$ cat src/rtl/cmos_crop_packer_if.sv
// Pixel-in / FIFO-write bundle for cmos_crop_packer.
// master: the packer (consumes sync/pixels, drives FIFO writes and status).
// slave:  the camera/FIFO side.
interface cmos_crop_packer_if;
   logic        cmos_vsync;
   logic        cmos_href;
   logic [15:0] rgb565;
   logic        rgb565_ready;
   logic        fifo_full;
   logic        wr_en;
   logic [31:0] wr_data;
   logic        sof;
   logic        eol;
   logic        frame_done;
   logic        overflow;
   logic [15:0] drop_cnt;

   modport master (
      input  cmos_vsync, cmos_href, rgb565, rgb565_ready, fifo_full,
      output wr_en, wr_data, sof, eol, frame_done, overflow, drop_cnt
   );

   modport slave (
      output cmos_vsync, cmos_href, rgb565, rgb565_ready, fifo_full,
      input  wr_en, wr_data, sof, eol, frame_done, overflow, drop_cnt
   );
endinterface

$ cat src/rtl/cmos_crop_packer.sv
// Crops the assembled RGB565 stream to a fixed window, packs pixel pairs into
// 32-bit words and writes them to the pixel FIFO, flagging sof/eol/overflow.
module cmos_crop_packer #(
   parameter int unsigned X_START = 0,
   parameter int unsigned Y_START = 0,
   parameter int unsigned WIN_W   = 640,
   parameter int unsigned WIN_H   = 480,
   parameter int unsigned CNT_W   = 12
) (
   input  logic                cmos_pclk,
   input  logic                rst_n,
   cmos_crop_packer_if.master  bus
);

   // Window bounds widened by one bit so X_START+WIN_W cannot wrap.
   localparam logic [CNT_W:0] XLo   = (CNT_W+1)'(X_START);
   localparam logic [CNT_W:0] XHi   = (CNT_W+1)'(X_START + WIN_W);
   localparam logic [CNT_W:0] XLast = (CNT_W+1)'(X_START + WIN_W - 1);
   localparam logic [CNT_W:0] YLo   = (CNT_W+1)'(Y_START);
   localparam logic [CNT_W:0] YHi   = (CNT_W+1)'(Y_START + WIN_H);

   typedef enum logic [0:0] {StWaitFrame, StInFrame} state_e;

   state_e             state_q, state_d;
   logic               vsync_q, vsync_d;
   logic               href_q, href_d;
   logic [CNT_W-1:0]   x_q, x_d;
   logic [CNT_W-1:0]   y_q, y_d;
   logic               half_q, half_d;
   logic [15:0]        low_q, low_d;
   logic               sof_pend_q, sof_pend_d;
   logic               wr_en_q, wr_en_d;
   logic [31:0]        wr_data_q, wr_data_d;
   logic               sof_q, sof_d;
   logic               eol_q, eol_d;
   logic               frame_done_q, frame_done_d;
   logic               overflow_q, overflow_d;
   logic [15:0]        drop_cnt_q, drop_cnt_d;

   logic               vs_fall, vs_rise, href_fall;
   logic               in_win;
   logic               issue;
   logic               word_eol;
   logic [31:0]        word;

   // Next-state: sync edges, window test, pairing, line flush and write issue.
   always_comb begin
      vs_fall   = vsync_q & ~bus.cmos_vsync;
      vs_rise   = ~vsync_q & bus.cmos_vsync;
      href_fall = href_q & ~bus.cmos_href;
      in_win    = ({1'b0, x_q} >= XLo) && ({1'b0, x_q} < XHi) &&
                  ({1'b0, y_q} >= YLo) && ({1'b0, y_q} < YHi);

      state_d      = state_q;
      vsync_d      = bus.cmos_vsync;
      href_d       = bus.cmos_href;
      x_d          = x_q;
      y_d          = y_q;
      half_d       = half_q;
      low_d        = low_q;
      sof_pend_d   = sof_pend_q;
      wr_en_d      = 1'b0;
      wr_data_d    = wr_data_q;
      sof_d        = 1'b0;
      eol_d        = 1'b0;
      frame_done_d = 1'b0;
      overflow_d   = overflow_q;
      drop_cnt_d   = drop_cnt_q;
      issue        = 1'b0;
      word_eol     = 1'b0;
      word         = '0;

      if (vs_fall) begin
         // Also taken while already in a frame: a vsync glitch restarts it.
         state_d    = StInFrame;
         x_d        = '0;
         y_d        = '0;
         half_d     = 1'b0;
         sof_pend_d = 1'b1;
         overflow_d = 1'b0;
         drop_cnt_d = '0;
      end else if (state_q == StInFrame) begin
         if (vs_rise) begin
            // Any pending half word is discarded.
            frame_done_d = 1'b1;
            state_d      = StWaitFrame;
            half_d       = 1'b0;
         end else begin
            // The pixel is processed first, with pre-increment x/y.
            if (bus.rgb565_ready) begin
               x_d = (x_q == '1) ? x_q : x_q + CNT_W'(1);
               if (in_win) begin
                  if (!half_q) begin
                     low_d  = bus.rgb565;
                     half_d = 1'b1;
                  end else begin
                     issue    = 1'b1;
                     word     = {bus.rgb565, low_q};
                     word_eol = ({1'b0, x_q} == XLast);
                     half_d   = 1'b0;
                  end
               end
            end
            if (href_fall) begin
               x_d = '0;
               y_d = (y_q == '1) ? y_q : y_q + CNT_W'(1);
               if (half_d) begin
                  issue    = 1'b1;
                  word     = {16'h0000, low_d};
                  word_eol = 1'b1;
                  half_d   = 1'b0;
               end else if (issue) begin
                  word_eol = 1'b1;
               end
            end
            if (issue) begin
               // sof belongs to the first issued word even if it is dropped.
               sof_pend_d = 1'b0;
               if (bus.fifo_full) begin
                  overflow_d = 1'b1;
                  drop_cnt_d = (drop_cnt_q == 16'hFFFF) ? drop_cnt_q : drop_cnt_q + 16'd1;
               end else begin
                  wr_en_d   = 1'b1;
                  wr_data_d = word;
                  sof_d     = sof_pend_q;
                  eol_d     = word_eol;
               end
            end
         end
      end
   end

   // State and registered outputs; sync copies reset so no edge fires at release.
   always_ff @(posedge cmos_pclk or negedge rst_n) begin
      if (!rst_n) begin
         state_q      <= StWaitFrame;
         vsync_q      <= 1'b1;
         href_q       <= 1'b0;
         x_q          <= '0;
         y_q          <= '0;
         half_q       <= 1'b0;
         low_q        <= '0;
         sof_pend_q   <= 1'b0;
         wr_en_q      <= 1'b0;
         wr_data_q    <= '0;
         sof_q        <= 1'b0;
         eol_q        <= 1'b0;
         frame_done_q <= 1'b0;
         overflow_q   <= 1'b0;
         drop_cnt_q   <= '0;
      end else begin
         state_q      <= state_d;
         vsync_q      <= vsync_d;
         href_q       <= href_d;
         x_q          <= x_d;
         y_q          <= y_d;
         half_q       <= half_d;
         low_q        <= low_d;
         sof_pend_q   <= sof_pend_d;
         wr_en_q      <= wr_en_d;
         wr_data_q    <= wr_data_d;
         sof_q        <= sof_d;
         eol_q        <= eol_d;
         frame_done_q <= frame_done_d;
         overflow_q   <= overflow_d;
         drop_cnt_q   <= drop_cnt_d;
      end
   end

   assign bus.wr_en      = wr_en_q;
   assign bus.wr_data    = wr_data_q;
   assign bus.sof        = sof_q;
   assign bus.eol        = eol_q;
   assign bus.frame_done = frame_done_q;
   assign bus.overflow   = overflow_q;
   assign bus.drop_cnt   = drop_cnt_q;

endmodule

$ cat src/flat_wrapper.sv
// flat-port wrapper written by rule: the top's interface ports become plain ports
module cmos_crop_packer_flat 
#(
   parameter int unsigned X_START = 0,
   parameter int unsigned Y_START = 0,
   parameter int unsigned WIN_W   = 640,
   parameter int unsigned WIN_H   = 480,
   parameter int unsigned CNT_W   = 12
)
  (cmos_pclk, rst_n, bus_cmos_vsync, bus_cmos_href, bus_rgb565, bus_rgb565_ready, bus_fifo_full, bus_wr_en, bus_wr_data, bus_sof, bus_eol, bus_frame_done, bus_overflow, bus_drop_cnt);
  cmos_crop_packer_if bus_i ();
  input  logic cmos_pclk;
  input  logic rst_n;
  input wire logic [$bits(bus_i.cmos_vsync)-1:0] bus_cmos_vsync;
  input wire logic [$bits(bus_i.cmos_href)-1:0] bus_cmos_href;
  input wire logic [$bits(bus_i.rgb565)-1:0] bus_rgb565;
  input wire logic [$bits(bus_i.rgb565_ready)-1:0] bus_rgb565_ready;
  input wire logic [$bits(bus_i.fifo_full)-1:0] bus_fifo_full;
  output wire logic [$bits(bus_i.wr_en)-1:0] bus_wr_en;
  output wire logic [$bits(bus_i.wr_data)-1:0] bus_wr_data;
  output wire logic [$bits(bus_i.sof)-1:0] bus_sof;
  output wire logic [$bits(bus_i.eol)-1:0] bus_eol;
  output wire logic [$bits(bus_i.frame_done)-1:0] bus_frame_done;
  output wire logic [$bits(bus_i.overflow)-1:0] bus_overflow;
  output wire logic [$bits(bus_i.drop_cnt)-1:0] bus_drop_cnt;
  assign bus_i.cmos_vsync = bus_cmos_vsync;
  assign bus_i.cmos_href = bus_cmos_href;
  assign bus_i.rgb565 = bus_rgb565;
  assign bus_i.rgb565_ready = bus_rgb565_ready;
  assign bus_i.fifo_full = bus_fifo_full;
  assign bus_wr_en = bus_i.wr_en;
  assign bus_wr_data = bus_i.wr_data;
  assign bus_sof = bus_i.sof;
  assign bus_eol = bus_i.eol;
  assign bus_frame_done = bus_i.frame_done;
  assign bus_overflow = bus_i.overflow;
  assign bus_drop_cnt = bus_i.drop_cnt;
  cmos_crop_packer #(.X_START(X_START), .Y_START(Y_START), .WIN_W(WIN_W), .WIN_H(WIN_H), .CNT_W(CNT_W)) u_core (.cmos_pclk(cmos_pclk), .rst_n(rst_n), .bus(bus_i));
endmodule
$ cat config.mk
export PLATFORM = asap7
export DESIGN_NAME = cmos_crop_packer_flat
export DESIGN_NICKNAME = d
export VERILOG_FILES = /design/src/rtl/cmos_crop_packer_if.sv /design/src/rtl/cmos_crop_packer.sv /design/src/flat_wrapper.sv
export SDC_FILE = /design/constraint.sdc
export NUM_CORES = 1
export LEC_CHECK = 0
export BUFFER_PORTS_ARGS = -buffer_cell BUFx2_ASAP7_75t_R
export CAP_MARGIN = 20
export CORE_MARGIN = 1.2
export CORE_UTILIZATION = 53
export CORNER = BC
export CTS_CLUSTER_SIZE = 40
export DETAILED_ROUTE_END_ITERATION = 16
export HOLD_SLACK_MARGIN = 10.0
export PLACE_DENSITY = 0.86
export SLEW_MARGIN = 20
export SYNTH_ARGS = -nofsm -noshare
export SYNTH_HDL_FRONTEND = slang
export SYNTH_SLANG_ARGS = --single-unit
$ cat constraint.sdc
# times in ps, capacitances in fF
create_clock -name cmos_pclk -period 240 [get_ports cmos_pclk]
set_clock_uncertainty 10 [all_clocks]
set_input_delay 24 -clock cmos_pclk [delete_from_list [all_inputs] [get_ports cmos_pclk]]
set_output_delay 24 -clock cmos_pclk [all_outputs]
set_load 10 [all_outputs]
==> flow_summary.yaml, run 1 <==
global_routing:
  grt_pass1_wl_um: 2710
  overflow: 0
  grtUsageTotal_pct: 9.82
  grt_pass1_vias: 5564
  grt_max_degree: 34
setup_path:
  r2r-start: "u_core.y_q[7]"
  path_max_fanout: 16
  crit_arrival_ps: 271
  startpoint_type: "register"
  rr_endpoint: "u_core.bus.wr_data[13]"
  r2r_slack_ps: 3
  required_ps: 273
  r2r_cells: 7
  critPathKind: "reg -> reg"
  crit_buf_inv: 1
  worst_path_largest_cell_delay_ps: 47
  critical-path-top-delay-family: "simple AND/OR/NAND/NOR gates"
  cp-end-kind: "register"
  cp_slowest_cell: "DFFASRHQNx1"
  crit_chain: "OR4x1 -> AND4x2 -> BUFx3 -> OR2x2 -> NAND3x1 -> OA211x2 -> AOI21x1"
finish:
  multiInputGateArea_um2: 34.2
  fillers: 627
  syn_to_final_growth_pct: 28.0
  diodes: 0
  register_area_um2: 37.1
  final_common_cell: "BUFx2"
  fin_util_pct: 70.5
  layout_common_cells: "BUFx2, DFFASRHQNx1, TIEHIx1"
  drive_above_1_share_pct: 42.5
  fin_nets: 819
cts:
  cts_tree: "built"
  clk-insertion-delay-late_ps: 50
  clk_pin_slew_worst_paths_ps: 23
  root_buffer: "BUFx4"
  cts.htree.levels: 3
  clockBufferDepth: 2
  cts_made_buffers: 9
  clock-sinks: 98
detailed_routing:
  first_iter_violations: 131
  via_per_inst: 6.81
  drc: 0
  dr_total_vias: 6048
  wirelength_um: 1670
  ant_nets: 0
  dr.pass1.iters: 4
  routedWlPerCell_um: 1.88
timing:
  relSlewSlack_pct: 73.1
  rsz0062_at_grt: "false"
  worst_pin_slew_ps: 86.2
  setup-tns-final_ps: 0
  min_period_ps: 237
  setup_violations: 0
  period_share_pct: 98.9
  hold_viol_final: 0
  maxSlewViolCount: 0
  fin_ws_ps: 2.61
  max_freq_mhz: 4210
min_path:
  worstHoldStart: "bus_rgb565[1]"
  hold_path_class: "in -> reg"
  hold_end: "u_core.bus.wr_data[17]"
  hold_depth: 5
floorplan:
  row_count: 43
  core_area_um2: 139
  die_w_um: 14.4
  start_util_pct: 55.0
  pin_count: 75
  die_area_um2: 207
  die_h_um: 14.4
logic_synthesis:
  synth-seq-cells: 98
  syn_area_per_cell_um2: 0.146
  synth_cell_type_count: 33
  yosysSeqAreaShare_pct: 48.7
  synth_area_um2: 76.3
  syn_inst: 521
  ys_warn_count: 1
pwr:
  leakage_nw: 51.4
  p_per_area_nw_per_um2: 24400
  vdd_drop_max_uv: 9080
place:
  dp_worst_setup_slack_ps: 4.06
  portBuffers: 74
  gp_congestion: 0.544
  hpwlAfterDp_um: 1150
job:
  drv_cap: 0
outcome:
  status: "completed"
layout make-up:
| type | instances | share of cell area (%) |
|---|---|---|
| Clock inverter | 6 | 0.523 |
| Sequential cell | 98 | 38.1 |
| Tie cell | 98 | 4.39 |
| Inverter | 71 | 3.21 |
| Timing Repair Buffer | 191 | 15.2 |
| Tap cell | 86 | 2.57 |
| Multi-Input combinational cell | 328 | 35.0 |
| Clock buffer | 10 | 1.02 |
report_power, final:
| part | internal, mW | total [mW] | switching [mW] | leakage [nW] |
|---|---|---|---|---|
| clock network | 0.112 | 0.331 | 0.220 | 1.10 |
| registers | 0.773 | 0.908 | 0.135 | 10.9 |
| logic | 0.451 | 1.14 | 0.690 | 39.4 |
| total | 1.34 | 2.38 | 1.05 | 51.4 |
state kept, by name, summed over array words and instances (netlist names):
signal,cells
u_core.bus.drop_cnt,16
u_core.bus.eol,1
u_core.bus.frame_done,1
u_core.bus.overflow,1
u_core.bus.sof,1
u_core.bus.wr_data,32
u_core.bus.wr_en,1
u_core.half_q,1
u_core.href_q,1
u_core.low_q,16
u_core.sof_pend_q,1
u_core.state_q,1
u_core.vsync_q,1
u_core.x_q,12
u_core.y_q,12
worst min-delay path: stages:
cell    delay (ps)
BUFx2           11
BUFx2           12
BUFx2           12
BUFx2           13
AO22x1          14
timing repair:
action / 4_1_cts / 5_1_grt
gates resized for setup: 1 / 1
hold buffers: 64 / 1
pin swaps: 0 / 1
setup endpoints to repair: 3 / 29
hold endpoints to repair: 80 / 1
setup buffers: 0 / 3
cell families after synthesis:
logic type / Yosys count / synth area share, %
compound gates: 156 / 23.0
simple gates: 161 / 19.5
xor+xnor: 9 / 1.89
fa+ha+maj: 2 / 0.344
other cells: 1 / 0.0574
flops: 98 / 48.7
buf+inv: 94 / 6.54
cell usage after synthesis:
cell type | number | area (µm²)
AND2x2 | 33 | 2.89
AND3x1 | 14 | 1.22
AND4x1 | 12 | 1.22
AND5x1 | 4 | 0.467
AO21x1 | 22 | 1.92
AO221x1 | 2 | 0.292
AO22x1 | 16 | 2.10
AO32x1 | 3 | 0.350
AOI211x1 | 2 | 0.350
AOI21x1 | 35 | 4.08
BUFx2 | 19 | 1.39
BUFx3 | 2 | 0.175
BUFx6f | 2 | 0.292
DFFASRHQNx1 | 98 | 37.1
INVx1 | 70 | 3.06
INVx3 | 1 | 0.0729
MAJx2 | 2 | 0.262
NAND2x1 | 29 | 2.54
NAND3x1 | 2 | 0.321
NOR2x1 | 14 | 1.22
NOR3x1 | 1 | 0.160
OA211x2 | 16 | 1.87
OA21x2 | 38 | 3.88
OA31x2 | 1 | 0.219
OAI21x1 | 20 | 2.33
OAI22x1 | 1 | 0.146
OR2x2 | 30 | 2.62
OR3x1 | 10 | 0.875
OR3x2 | 1 | 0.102
OR4x1 | 6 | 0.612
OR5x1 | 5 | 0.583
TIEHIx1 | 1 | 0.0437
XNOR2x2 | 9 | 1.44
how the worst max path moves through the flow:
stage	depth (start not counted)	from	end	slack [ps]
final	7	u_core.y_q[7]	u_core.bus.wr_data[13]	3
after global routing	7	u_core.y_q[7]	u_core.bus.wr_data[13]	0.8
after CTS	8	u_core.y_q[8]	u_core.bus.wr_data[13]	1
after detailed placement	8	u_core.y_q[8]	u_core.bus.wr_data[2]	4
after global placement	8	u_core.y_q[8]	u_core.bus.wr_data[13]	6
after floorplan	8	u_core.x_q[0]	u_core.x_q[7]	0.2
layer usage:
layer	share of wire, %	GRT usage, %	vias to the layer above	wire (µm)
M7	0	0	-	0
M6	0	0	0	0
M5	2.3	2.56	0	38
M4	11	1.81	41	182
M3	53	21.1	468	885
M2	34	22.2	3319	566
M1	-	-	2220	-
per-stage QoR:
stage / power, mW / cell area (µm²) / hold slack, ps / cells
global placement: 2.01 / 91.0 / 19.7 / 804
global route: 2.45 / 97.6 / 10.2 / 888
CTS: 2.37 / 97.2 / 10.1 / 884
finish: 2.38 / 97.6 / 11.8 / 888
floorplan: 1.78 / 80.6 / -11.8 / 618
detailed placement: 2.03 / 91.0 / 20.2 / 804
Note: power is estimated with default switching activity, not from simulation.
==> run 2: changes to the inputs <==
Settings changed: BUFFER_PORTS_ARGS -buffer_cell BUFx2_ASAP7_75t_R to default, CORE_ASPECT_RATIO from default to 1.75, CORE_UTILIZATION 53 to 57, DONT_BUFFER_PORTS from default to 1.
Clock period 240 ps to 215 ps, I/O delays scaled along.
==> run 2 against run 1 <==
Compared with the run above: first-iteration DRC count decreased by 20%; fmax increased by 3.2%; global-route usage increased by 1.0 points; sequential share of layout area decreased by 0.98 points; cell area increased by 2.6%; register-to-register slack got worse by 18 ps; routed wire length increased by 4.3%; clock power increased by 17%; the run now ends with negative setup slack unresolved; critical path type unchanged; die area decreased by 4.8%; critical path depth unchanged; sequential power increased by 11%.
==> flow_summary.yaml, run 2 (synthesis gave the netlist of run 1 again) <==
finish:
  layout_common_cells: "BUFx2, DFFASRHQNx1, TIEHIx1"
  finalInstanceArea_um2: 100
  fin_util_pct: 76.2
  diodes: 0
  largest_reg_flops: 32
  fin_cells: 910
  drive_above_1_share_pct: 43.4
  syn_to_final_growth_pct: 31.4
  fin_nets: 816
  fillers: 513
timing:
  worst_pin_slew_ps: 128
  min_period_ps: 230
  relSlewSlack_pct: 59.9
  hold_viol_final: 0
  setup-tns-final_ps: -556
  maxSlewViolCount: 0
  max_freq_mhz: 4350
  fin_ws_ps: -15.1
  setup_violations: 54
  rsz0062_at_grt: "true"
  period_share_pct: 107
place:
  portBuffers: 0
  hpwlAfterDp_um: 1140
  dpl_cell_area_um2: 89.6
  numPlacedInstances: 785
  gp_congestion: 0.568
pwr:
  total_power_mw: 2.64
  vdd_drop_max_uv: 8050
  p_switching_mw: 1.15
  sequentialPowerShare_pct: 38.1
  p_sw_share_pct: 43.6
  leakage_nw: 54.7
  power_frac_clock_pct: 14.6
  p_per_area_nw_per_um2: 26400
  comb_power_share_pct: 47.3
  p_int_mw: 1.49
floorplan:
  die_area_um2: 197
  die_h_um: 17.7
  start_util_pct: 58.0
  die_w_um: 11.1
  row_count: 56
  core_area_um2: 131
  pin_count: 75
cts:
  root_buffer: "BUFx4"
  cts.htree.levels: 3
  clk_pin_slew_worst_paths_ps: 21
  clk-insertion-delay-late_ps: 49
  clockBufferDepth: 2
  clock-sinks: 98
  cts_made_buffers: 9
  cts_tree: "built"
job:
  drv_cap: 0
setup_path:
  startpoint_type: "register"
  required_ps: 251
  path_max_fanout: 16
  crit_arrival_ps: 266
  critPathKind: "reg -> reg"
  cp-end-kind: "register"
detailed_routing:
  via_per_inst: 6.53
  first_iter_violations: 105
  drc: 0
  dr.pass1.iters: 4
  routedWlPerCell_um: 1.92
  wirelength_um: 1750
  dr_total_vias: 5944
  ant_nets: 0
global_routing:
  overflow: 0
  grt_pass1_wl_um: 2840
  grt_pass1_vias: 5824
  grtUsageTotal_pct: 10.9
  grt_max_degree: 99
outcome:
  status: "complete, but fails checks"
  violations: "negative setup slack"
min_path:
  hold_path_class: "in -> reg"
==> run 2: worst paths after layout <==
check                           cells past startpoint                      to              start  slack (ps)
min in group asynchronous                           5  u_core.bus.wr_data[12]              rst_n          19
worst max register to register                      7  u_core.bus.wr_data[26]     u_core.y_q[11]         -15
worst min register to register                      1          u_core.bus.sof  u_core.sof_pend_q          29
worst max-delay path                                7  u_core.bus.wr_data[26]     u_core.y_q[11]         -15
worst min-delay path                                5           u_core.href_q      bus_cmos_href          12
max in group asynchronous                           5          u_core.vsync_q              rst_n         112
==> run 2: critical path, cell delays in order (launching register included) <==
cell and delay [ps]:
DFFASRHQNx1 45, AND4x1 26, AND4x2 28, MAJx2 26, INVx1 8, OR3x2 34, BUFx6f 22, AO22x1 23
==> run 2: power by group through the flow <==
stage	sequential (mW)	combinational, mW	clock [mW]
floorplan	1.04	0.959	0
global placement	1.02	1.15	0
detailed placement	1.02	1.16	0
CTS	1.00	1.23	0.388
global route	1.02	1.30	0.405
finish	1.01	1.25	0.387
==> run 2: layout make-up <==
| type | instances | area, µm² | share of cell area [%] |
|---|---|---|---|
| Multi-Input combinational cell | 330 | 35.1 | 35.0 |
| Inverter | 71 | 3.15 | 3.14 |
| Tap cell | 112 | 3.27 | 3.26 |
| Tie cell | 98 | 4.29 | 4.28 |
| Timing Repair Buffer | 185 | 15.6 | 15.6 |
| Timing Repair inverter | 1 | 0.0729 | 0.0727 |
| Clock inverter | 5 | 0.437 | 0.436 |
| Clock buffer | 10 | 1.15 | 1.15 |
| Sequential cell | 98 | 37.1 | 37.1 |
==> run 2: metal layers <==
metal | vias to the layer above | global-route usage, % | routed length (µm)
M2 | 3257 | 21.3 | 510
M7 | - | 0 | 0
M4 | 45 | 2.81 | 188
M3 | 427 | 25.7 | 1000
M6 | 0 | 0 | 0
M1 | 2215 | - | -
M5 | 0 | 2.45 | 42
==> run 2: through the flow <==
stage / setup slack [ps] / hold WS, ps
after floorplan: -20.9 / -14.3
after global placement: -8.19 / 1.25
after detailed placement: -12.2 / 0.260
after CTS: -12.6 / 11.0
after global routing: -19.4 / 11.0
final: -15.1 / 11.9
==> run 2: timing repair <==
item                                   in CTS  in global routing
setup endpoints to repair                  59                 62
pin swaps                                  17                 13
hold buffers                               99                  1
setup buffers                               5                  2
gates cloned                                2                  1
endpoints found under the hold margin     175                  1
==> run 3: changes to the inputs <==
Settings changed: CORE_ASPECT_RATIO 1.75 to 2, CORE_MARGIN 1.2 to 1.
==> run 3 against run 2 <==
Compared with the run above: the run still ends with negative setup slack unresolved; sequential power hardly changed; sequential share of layout area is 0.54 points lower; die area is 5.3% lower; routed wire length is 0.40% lower; flip-flop and latch count stayed put; largest power group unchanged; highest routed layer unchanged.
==> flow_summary.yaml, run 3 (synthesis gave the netlist of run 1 again) <==
outcome:
  status: "complete, but fails checks"
  violations: "negative setup slack"
pwr:
  leakage_nw: 54.7
  vdd_drop_max_uv: 9120
  p_switching_mw: 1.20
  p_per_area_nw_per_um2: 26300
  p_sw_share_pct: 44.7
  power_frac_clock_pct: 15.1
  comb_power_share_pct: 47.2
  total_power_mw: 2.68
  p_int_mw: 1.48
  sequentialPowerShare_pct: 37.6
setup_path:
  critPathKind: "reg -> reg"
  crit_arrival_ps: 272
  crit_start: "u_core.y_q[9]"
  critical-path-top-delay-family: "simple AND/OR/NAND/NOR gates"
  critPathCapture: "u_core.bus.wr_data[16]"
  rr_endpoint: "u_core.bus.wr_data[16]"
  cp_num_cells: 7
  required_ps: 251
  path_max_fanout: 33
  r2r_slack_ps: -21
  cp-end-kind: "register"
  crit_chain: "AND4x1 -> AND4x2 -> MAJx2 -> INVx1 -> OR3x2 -> BUFx10 -> AO22x1"
  startpoint_type: "register"
  r2r-start: "u_core.y_q[9]"
  crit_buf_inv: 2
  worst_path_largest_cell_delay_ps: 46
  r2r_cells: 7
  cp_slowest_cell: "DFFASRHQNx1"
detailed_routing:
  dr_total_vias: 6077
  wirelength_um: 1740
  dr.pass1.iters: 4
  routedWlPerCell_um: 1.88
  via_per_inst: 6.58
  drc: 0
  first_iter_violations: 100
  ant_nets: 0
timing:
  min_period_ps: 236
  hold_viol_final: 0
  fin_ws_ps: -20.7
  max_freq_mhz: 4240
  worst_pin_slew_ps: 165
  relSlewSlack_pct: 48.6
  period_share_pct: 110
  rsz0062_at_grt: "true"
  setup_violations: 51
  maxSlewViolCount: 0
finish:
  fin_util_pct: 77.5
  final_common_cell: "BUFx2"
  fin_cells: 924
  syn_to_final_growth_pct: 33.3
  drive_above_1_share_pct: 43.7
  fin_nets: 821
  fillers: 499
  layout_common_cells: "BUFx2, DFFASRHQNx1, TIEHIx1"
  largest_reg_flops: 32
  diodes: 0
floorplan:
  die_h_um: 18.4
  row_count: 60
  die_area_um2: 187
  pin_count: 75
  die_w_um: 10.2
  core_area_um2: 131
  start_util_pct: 58.1
min_path:
  hold_path_class: "in -> reg"
cts:
  cts_tree: "built"
  cts_made_buffers: 9
  clk_pin_slew_worst_paths_ps: 23
  clk-insertion-delay-late_ps: 51
  root_buffer: "BUFx4"
  clock-sinks: 98
  clockBufferDepth: 2
  cts.htree.levels: 3
job:
  drv_cap: 0
place:
  portBuffers: 0
  hpwlAfterDp_um: 1050
  gp_congestion: 0.533
  numPlacedInstances: 789
global_routing:
  grt_pass1_wl_um: 2730
  grt_max_degree: 99
  grtUsageTotal_pct: 11.3
  overflow: 0
  grt_pass1_vias: 5582
[run 3: worst register-to-register path, delay by kind of cell, from the launching register on]
kind,cells,stage delay (ps)
DFF,1,46
and+or+nand+nor,3,84
buffers and inverters,2,30
adders and majority gates,1,23
AOI/OAI and AO/OA,1,40
[run 3: routing by layer]
| layer | part of all wire, % | track usage, % | routed length (µm) |
|---|---|---|---|
| M3 | 55 | 24.7 | 950 |
| M6 | 0 | 0 | 0 |
| M4 | 12 | 3.13 | 208 |
| M7 | 0 | 0 | 0 |
| M2 | 30 | 24.7 | 529 |
| M5 | 2.9 | 2.84 | 50 |
[run 3: power groups by stage]
stage	logic, mW	clock network, mW	registers, mW
after floorplan	0.959	0	1.04
after global placement	1.13	0	1.02
after detailed placement	1.15	0	1.02
after CTS	1.24	0.406	1.00
after global routing	1.30	0.427	1.02
final	1.26	0.405	1.01
[run 3: final cells by class]
type	count	area, µm²	area share (%)
Clock buffer	9	0.919	0.903
Clock inverter	7	1.60	1.58
Inverter	71	3.15	3.10
Multi-Input combinational cell	329	35.1	34.6
Sequential cell	98	37.1	36.5
Tap cell	120	3.50	3.44
Tie cell	98	4.29	4.22
Timing Repair Buffer	192	16.0	15.7
[run 3: metrics by stage]
step           cell area, µm²  setup WS (ps)  hold WS (ps)  setup TNS [ps]
6_report                  102          -20.7          14.9            -671
5_1_grt                   102          -22.5          12.6            -904
4_1_cts                   101          -11.7         -19.6            -438
3_5_place_dp             89.4          -16.1          1.75            -597
3_3_place_gp             89.4          -12.5          1.71            -407
2_1_floorplan            81.1          -20.9         -14.3            -645
[run 3: timing repair]
item	in CTS	in global routing
setup buffers	7	4
endpoints found under the hold margin	180	39
cloned	2	0
setup endpoints to repair	64	65
pin swaps	6	7
hold buffers	102	4
[run 3: worst min-delay path by stage]
stage / from / endpoint / slack, ps / cells past startpoint
6_report: bus_fifo_full / u_core.bus.drop_cnt[0] / 15 / 4
5_1_grt: bus_cmos_vsync / u_core.vsync_q / 13 / 5
4_1_cts: bus_fifo_full / u_core.bus.drop_cnt[7] / -20 / 2
3_5_place_dp: bus_cmos_href / u_core.href_q / 2 / 0
3_3_place_gp: bus_cmos_href / u_core.href_q / 2 / 0
2_1_floorplan: rst_n / u_core.vsync_q / -14 / 0
